==> src/rtl/vmicro16_hazard_ctrl.sv <==
`default_nettype none
// ============================================================================
//  Module   : vmicro16_hazard_ctrl
//  Brief    : Pipeline stall/flush/bubble controller with HALT wait state,
//             MEM-wait watchdog and saturating stall-cycle counter.
//  Revision : 1.0
// ============================================================================
module vmicro16_hazard_ctrl #(
  parameter int MEM_TIMEOUT = 255,
  parameter int STALL_CNT_W = 16
) (
  input  logic                   clk,
  input  logic                   reset,
  input  logic                   ifid_valid,
  input  logic [2:0]             ifid_rs1,
  input  logic [2:0]             ifid_rs2,
  input  logic                   ifid_uses_rs1,
  input  logic                   ifid_uses_rs2,
  input  logic                   idex_valid,
  input  logic [2:0]             idex_rd,
  input  logic                   idex_has_we,
  input  logic                   idex_has_mem,
  input  logic                   idex_has_mem_we,
  input  logic                   idex_halt,
  input  logic                   exme_br_taken,
  input  logic                   mem_start,
  input  logic                   mem_ack,
  input  logic                   resume,
  output logic                   stall,
  output logic                   bubble,
  output logic                   jmping,
  output logic                   halted,
  output logic                   mem_timeout,
  output logic [STALL_CNT_W-1:0] stall_count
);

  localparam int c_WAIT_W = (MEM_TIMEOUT < 2) ? 1 : $clog2(MEM_TIMEOUT + 1);
  localparam logic [c_WAIT_W-1:0]    c_TIMEOUT    = c_WAIT_W'(MEM_TIMEOUT);
  localparam logic [STALL_CNT_W-1:0] c_CNT_MAX    = '1;
  localparam logic                   c_TIMEOUT_EN = (MEM_TIMEOUT != 0);

  typedef enum logic [1:0] {
    ST_RUN      = 2'd0,
    ST_MEM_WAIT = 2'd1,
    ST_HALTED   = 2'd2
  } state_t;

  state_t                   r_state;
  state_t                   w_next_state;
  logic [c_WAIT_W-1:0]      r_wait_cnt;
  logic [STALL_CNT_W-1:0]   r_stall_count;
  logic                     r_halted;
  logic                     r_mem_timeout;

  logic w_lu;
  logic w_stall;
  logic w_bubble;
  logic w_jmping;
  logic w_wait_load;
  logic w_wait_inc;
  logic w_set_timeout;

  // Load-use: a load in EX whose destination feeds a source read in ID.
  assign w_lu = ifid_valid & idex_valid & idex_has_mem & ~idex_has_mem_we & idex_has_we &
                ((ifid_uses_rs1 & (ifid_rs1 == idex_rd)) |
                 (ifid_uses_rs2 & (ifid_rs2 == idex_rd)));

  always_comb begin
    w_next_state  = r_state;
    w_stall       = 1'b0;
    w_bubble      = 1'b0;
    w_jmping      = 1'b0;
    w_wait_load   = 1'b0;
    w_wait_inc    = 1'b0;
    w_set_timeout = 1'b0;
    case (r_state)
      ST_RUN: begin
        if (mem_start & ~mem_ack) begin
          w_stall      = 1'b1;
          w_wait_load  = 1'b1;
          w_next_state = ST_MEM_WAIT;
        end else if (exme_br_taken) begin
          w_jmping = 1'b1;
        end else if (idex_valid & idex_halt) begin
          w_stall      = 1'b1;
          w_next_state = ST_HALTED;
        end else if (w_lu) begin
          w_stall  = 1'b1;
          w_bubble = 1'b1;
        end
      end
      ST_MEM_WAIT: begin
        // EX is frozen here, so branch/halt/load-use are re-seen once back in RUN.
        if (mem_ack) begin
          w_next_state = ST_RUN;
        end else if (c_TIMEOUT_EN && (r_wait_cnt == c_TIMEOUT)) begin
          w_set_timeout = 1'b1;
          w_next_state  = ST_RUN;
        end else begin
          w_stall    = 1'b1;
          w_wait_inc = 1'b1;
        end
      end
      ST_HALTED: begin
        if (resume) begin
          w_next_state = ST_RUN;
        end else begin
          w_stall = 1'b1;
        end
      end
      default: begin
        w_next_state = ST_RUN;
      end
    endcase
  end

  always_ff @(posedge clk or posedge reset) begin
    if (reset) begin
      r_state       <= ST_RUN;
      r_wait_cnt    <= '0;
      r_stall_count <= '0;
      r_halted      <= 1'b0;
      r_mem_timeout <= 1'b0;
    end else begin
      r_state  <= w_next_state;
      r_halted <= (w_next_state == ST_HALTED);
      if (w_set_timeout) begin
        r_mem_timeout <= 1'b1;
      end
      if (w_wait_load) begin
        r_wait_cnt <= c_WAIT_W'(1);
      end else if (w_wait_inc) begin
        r_wait_cnt <= r_wait_cnt + c_WAIT_W'(1);
      end
      if (w_stall && (r_stall_count != c_CNT_MAX)) begin
        r_stall_count <= r_stall_count + STALL_CNT_W'(1);
      end
    end
  end

  // Combinational controls are held low for the whole of reset.
  assign stall       = w_stall  & ~reset;
  assign bubble      = w_bubble & ~reset;
  assign jmping      = w_jmping & ~reset;
  assign halted      = r_halted;
  assign mem_timeout = r_mem_timeout;
  assign stall_count = r_stall_count;

endmodule
`default_nettype wire

==> config.mk <==
export PLATFORM = asap7
export DESIGN_NAME = vmicro16_hazard_ctrl
export DESIGN_NICKNAME = d
export VERILOG_FILES = /design/src/rtl/vmicro16_hazard_ctrl.sv
export SDC_FILE = /design/constraint.sdc
export NUM_CORES = 1
export LEC_CHECK = 0
export BUFFER_PORTS_ARGS = -buffer_cell BUFx2_ASAP7_75t_R
export CORE_MARGIN = 2.5
export CORE_UTILIZATION = 49
export CORNER = BC
export DETAILED_ROUTE_END_ITERATION = 16
export PLACE_DENSITY = 0.78
export SYNTH_ARGS = -nofsm -noshare
export SYNTH_HDL_FRONTEND = slang
export SYNTH_SLANG_ARGS = --single-unit
==> constraint.sdc <==
# times in ps, capacitances in fF
create_clock -name clk -period 230 [get_ports clk]
set_clock_uncertainty 15 [all_clocks]
set_input_delay 34.5 -clock clk [delete_from_list [all_inputs] [get_ports clk]]
set_output_delay 34.5 -clock clk [all_outputs]
set_load 2 [all_outputs]
Yosys cells after proc, flatten, opt, wreduce, memory -nomap -nowiden
Cells that the tools add are included.
W data, S select, Z words.

word-level totals
  register bits after elaboration = 28
  output and inout port bits = 21
  logic and storage cells = 63

cells by class
  add/sub/neg operators = 2
  equal/unequal tests = 7
  multiplexer cells = 30
  bitwise gates (word level) = 16
  reductions and logical operators = 3

operator list
  kind                     number
  $mux W1                  20
  $add A16 B1 Y16 const B  1
  $mux W8                  2
  $ne A16 B16 Y1 const B   1
  $and A1 B1 Y1            12
  $mux W2                  6
  $add A8 B1 Y8 const B    1
  $eq A8 B8 Y1 const B     1
  $eq A3 B3 Y1             2
  $pmux W2 S3              1
  $eq A2 B2 Y1 const B     2
  $not A1 Y1               3
  $pmux W1 S3              1
  $eq A2 B1 Y1 const B     1
  $logic_not A2 Y1         1
  $reduce_bool A2 Y1       1
  $logic_and A1 B1 Y1      1
  $or A1 B1 Y1             1

Longest topological paths before layout
  word-level depth = 11
  mapped depth = 7

Least setup slack after synthesis
OpenSTA, ideal clock, no wires.

  kind = register to register
  from = register r_wait_cnt[1]
  to = register r_stall_count[2] (netlist: stall_count[2])
  setup time = 15.3 ps
  arrival = 225.4 ps
  setup slack = -25.8 ps
  stages on the path, launching flop included = 8
  path buffers = 1
  period minus slack after synthesis = 255.8 ps
  cells stage by stage = DFFASRHQNx1 -> OR5x1 -> OR4x1 -> AO221x2 -> AOI21x1 -> BUFx6f -> OR4x1 -> XNOR2x1

on the way
  cells in the longest elaborated chain, start to end = 5

RTL lines
  item                    line  RTL
  start, declared         50    logic [c_WAIT_W-1:0] r_wait_cnt;
  start signal, assigned  131   r_wait_cnt <= c_WAIT_W'(1);
  start signal, assigned  133   r_wait_cnt <= r_wait_cnt + c_WAIT_W'(1);
  $eq A8 B8 Y1            96    end else if (c_TIMEOUT_EN && (r_wait_cnt == c_TIMEOUT)) begin
  $mux W1                 96
  $mux W1                 94    if (mem_ack) begin
  $pmux W1 S3             76    case (r_state)
  $logic_and A1 B1 Y1     135   if (w_stall && (r_stall_count != c_CNT_MAX)) begin
  end signal, assigned    136   r_stall_count <= r_stall_count + STALL_CNT_W'(1);
  end, declared           51    logic [STALL_CNT_W-1:0] r_stall_count;

No other way between the ends.
A chain may end at the register's enable or synchronous reset.

Final worst setup path
  from = register r_wait_cnt[3]
  to = output stall

on the way
  cells in the longest elaborated chain, start to end = 5

RTL lines
  item           line  RTL
  $eq A8 B8 Y1   96
  $mux W1        96
  $mux W1        94
  $pmux W1 S3    76
  $and A1 B1 Y1  142   assign stall = w_stall & ~reset;
  end, declared  29    output logic stall,

No other way between the ends.

==> parameters.txt <==
Parameter                              Value

Status
  Result of the run    finished, violations left
  Failing checks    setup timing

Worst setup path
  WS Path Type    flip-flop to output port
  Critical path's top delay family    simple AND/OR/NAND/NOR gates
  Crit path capture type    output port
  Slowest-stage cell, CP    DFFASRHQNx1
  Reg-to-Reg Start    r_wait_cnt[3]$_DFFE_PP0P_
  Data arrival time of the critical path    227 ps
  Cell Chain, Critical Path    OR5x1 -> OR4x1 -> AO221x2 -> AO21x1 -> AND2x2 -> BUFx6f
  Nature of the critical path startpoint    flip-flop
  Number of buffers and inverters on the critical path    1
  Slowest Stage Delay on Critical Path    52 ps
  Worst-path fanout max    3
  Launching element of the worst setup path    r_wait_cnt[3]$_DFFE_PP0P_
  CP required    181 ps

Global routing
  First-pass GRT wire length    810 um
  Number of global-route vias before repair    1,653
  Leftover overflow at the end of global routing    0
  Maximum number of pins on one net before global-route repair    28
  Global-route usage over all layers    4.48%

Min path
  Hold Path Class    input pin to async pin

Logic synthesis
  Number of distinct library cells after synthesis    27
  Register area share after synthesis    44.5%
  Cell taking the most area after synthesis    DFFASRHQNx1
  Fraction of post-synthesis cell area in the top cell type by area    44.5%
  Synth Register Bits    27
  Synthesized area    23.0 um^2
  Post-Syn Instances    154
  Yosys Warn Count    1
  Average cell area after synthesis    0.149 um^2
  Biggest area contributors in the synthesized netlist    DFFASRHQNx1 (45%), XNOR2x2 (10%), INVx1 (5.1%), XNOR2x1 (4.6%), OR3x1 (4.2%)

Finish
  Synth-to-Final Area Change    37.8%
  Most common cell after layout, fill and taps aside    BUFx2
  Post-Route Utilization    71.9%
  Leading cell types in the layout, fill and taps excluded    BUFx2 (47), BUFx3 (29), INVx1 (27), DFFASRHQNx1 (27), TIEHIx1 (27)
  Fraction of layout cells with a size suffix above 1    44.1%
  NumNets Final    280
  Ant. Diodes    0

Floorplanning
  Height of the chip    11.9 um
  Total number of placement rows    24
  Core outline area    44.1 um^2
  Total Die Area    140 um^2
  Die Span X    11.9 um
  Starting density of the core    52.2%
  Ports    44

Drt
  Routed wire length    520 um
  First-pass iteration count of the detailed router    2
  WL M3    219 um
  Detailed-route via count    1,780
  Total M4 wirelength after detailed routing    103 um
  Per-cell routed wire length    1.71 um
  M2 Routed Length    180 um
  Vias per inst    5.86
  DRC violation total after the first TritonRoute iteration    17
  Residual antenna-violating net count after detailed routing    0
  Residual DRC count    0

Flow run
  Maxcap violations    0

Clocking
  Number of buffers created by CTS    3
  Worst skew pair latency    38 ps
  CTS tree    built
  H-tree depth reported by CTS    1
  Root buffer cell    BUFx2
  Num Clock Sinks    27
  Clock tree buffer depth    2
  Register clock-pin slew on the reported worst setup and hold paths    32 ps

STA
  Final count of negative-setup-slack endpoints    17
  Fmax    3620 MHz
  Slew headroom    80.9%
  Final Critical Period    277 ps
  Hold Vio Cnt, Final    0
  Final Worst Setup Slack    -46.6 ps
  Portion of the clock cycle consumed by the worst path in the final layout    120%
  Measured slew at the worst slew-check pin    61.0 ps
  Final Max Slew Viols    0
  Final-layout setup total negative slack    -414 ps
  RSZ-0062 raised after global routing    yes

Pwr
  Total power divided by cell area    16,100 nW/um^2
  Static leakage    0.0184 uW
  Worst ir drop on vdd    4920 uV

Placement
  PortBufs    43
  Routability cong.    0.509
  Hpwl dp    424 um
-- metal layers --
| layer | part of all wire (%) | global-route usage, % | vias up |
|---|---|---|---|
| M2 | 35 | 9.04 | 944 |
| M7 | 0 | 0 | - |
| M6 | 0 | 0 | 0 |
| M1 | - | - | 690 |
| M4 | 20 | 4.11 | 17 |
| M3 | 42 | 8.00 | 129 |
| M5 | 3.1 | 1.00 | 0 |
-- power breakdown --
| part | switching [uW] | internal, uW | total, uW |
|---|---|---|---|
| clock network | 51.6 | 23.5 | 75.1 |
| logic | 110 | 135 | 245 |
| registers | 20.2 | 169 | 189 |
| total | 182 | 327 | 509 |
-- per-stage QoR --
stage / setup slack [ps] / instance area [um^2] / cells / hold slack, ps / power [uW]
finish: -46.6 / 31.7 / 304 / 10.0 / 509
global route: -53.9 / 31.7 / 304 / 10.4 / 527
CTS: -46.7 / 31.1 / 298 / 0.388 / 505
detailed placement: -15.3 / 30.3 / 289 / 23.1 / 420
global placement: -12.3 / 30.3 / 289 / 22.5 / 419
floorplan: -22.8 / 24.3 / 180 / 20.9 / 340
-- sequential cells by signal (all words and copies together) (netlist names) --
register / flops
halted: 1
mem_timeout: 1
r_state: 1
r_wait_cnt: 8
stall_count: 16
-- kinds of logic (layout without fill, tap and decap cells) --
logic type / after synthesis / count (layout) / share of synthesized area [%]
buf+inv: 29 / 105 / 6.09
compound gates: 17 / 17 / 8.56
simple gates: 59 / 59 / 25.6
other cells: 1 / 27 / 0.190
xor+xnor: 21 / 21 / 15.0
flops: 27 / 27 / 44.5
-- synth_stat cells --
cell          n
AND2x2        7
AND3x1        4
AND4x1        4
AND5x1        2
AO21x1        4
AO221x2       1
AO31x2        1
AOI21x1       2
BUFx2         1
BUFx6f        1
DFFASRHQNx1  27
INVx1        27
NAND2x1       5
NOR2x1        5
NOR3x1        1
OA211x2       1
OA21x2        4
OAI21x1       4
OR2x2         1
OR2x6         2
OR3x1        11
OR4x1         9
OR4x2         1
OR5x1         7
TIEHIx1       1
XNOR2x1       6
XNOR2x2      15
-- worst paths after layout --
kind	slack, ps	end	cells after the start
max in group asynchronous	171	stall_count[3]$_DFFE_PP0P_	3
setup / recovery	-47	stall	6
min in group clk	12	halted$_DFF_PP0_	4
hold / removal	10	mem_timeout$_DFFE_PP0P_	3
setup reg to reg	-27	stall_count[14]$_DFFE_PP0P_	8
hold reg to reg	23	mem_timeout$_DFFE_PP0P_	1
-- timing repair --
item	in CTS	in global routing
hold buffers	0	1
gates cloned	2	0
setup buffers	3	5
setup endpoints to repair	17	18
pin swaps	13	4
resized for setup	4	1
hold endpoints to repair	0	1
-- final cells by class --
class                           instances  area, um^2
Tap cell                               48        1.40
Timing Repair Buffer                   74        5.96
Inverter                               27        1.18
Multi-Input combinational cell         97        11.4
Clock buffer                            4       0.292
Sequential cell                        27        10.2
Tie cell                               27        1.18
Fill cell                             247        12.4
-- worst reg2reg max path: cells and delay by family, from the launching register on --
kind | cells | stage delay (ps)
AOI/OAI and AO/OA | 3 | 59
DFF | 1 | 52
and+or+nand+nor | 3 | 84
buffers and inverters | 2 | 36
Power figures use the tool's default switching activity.
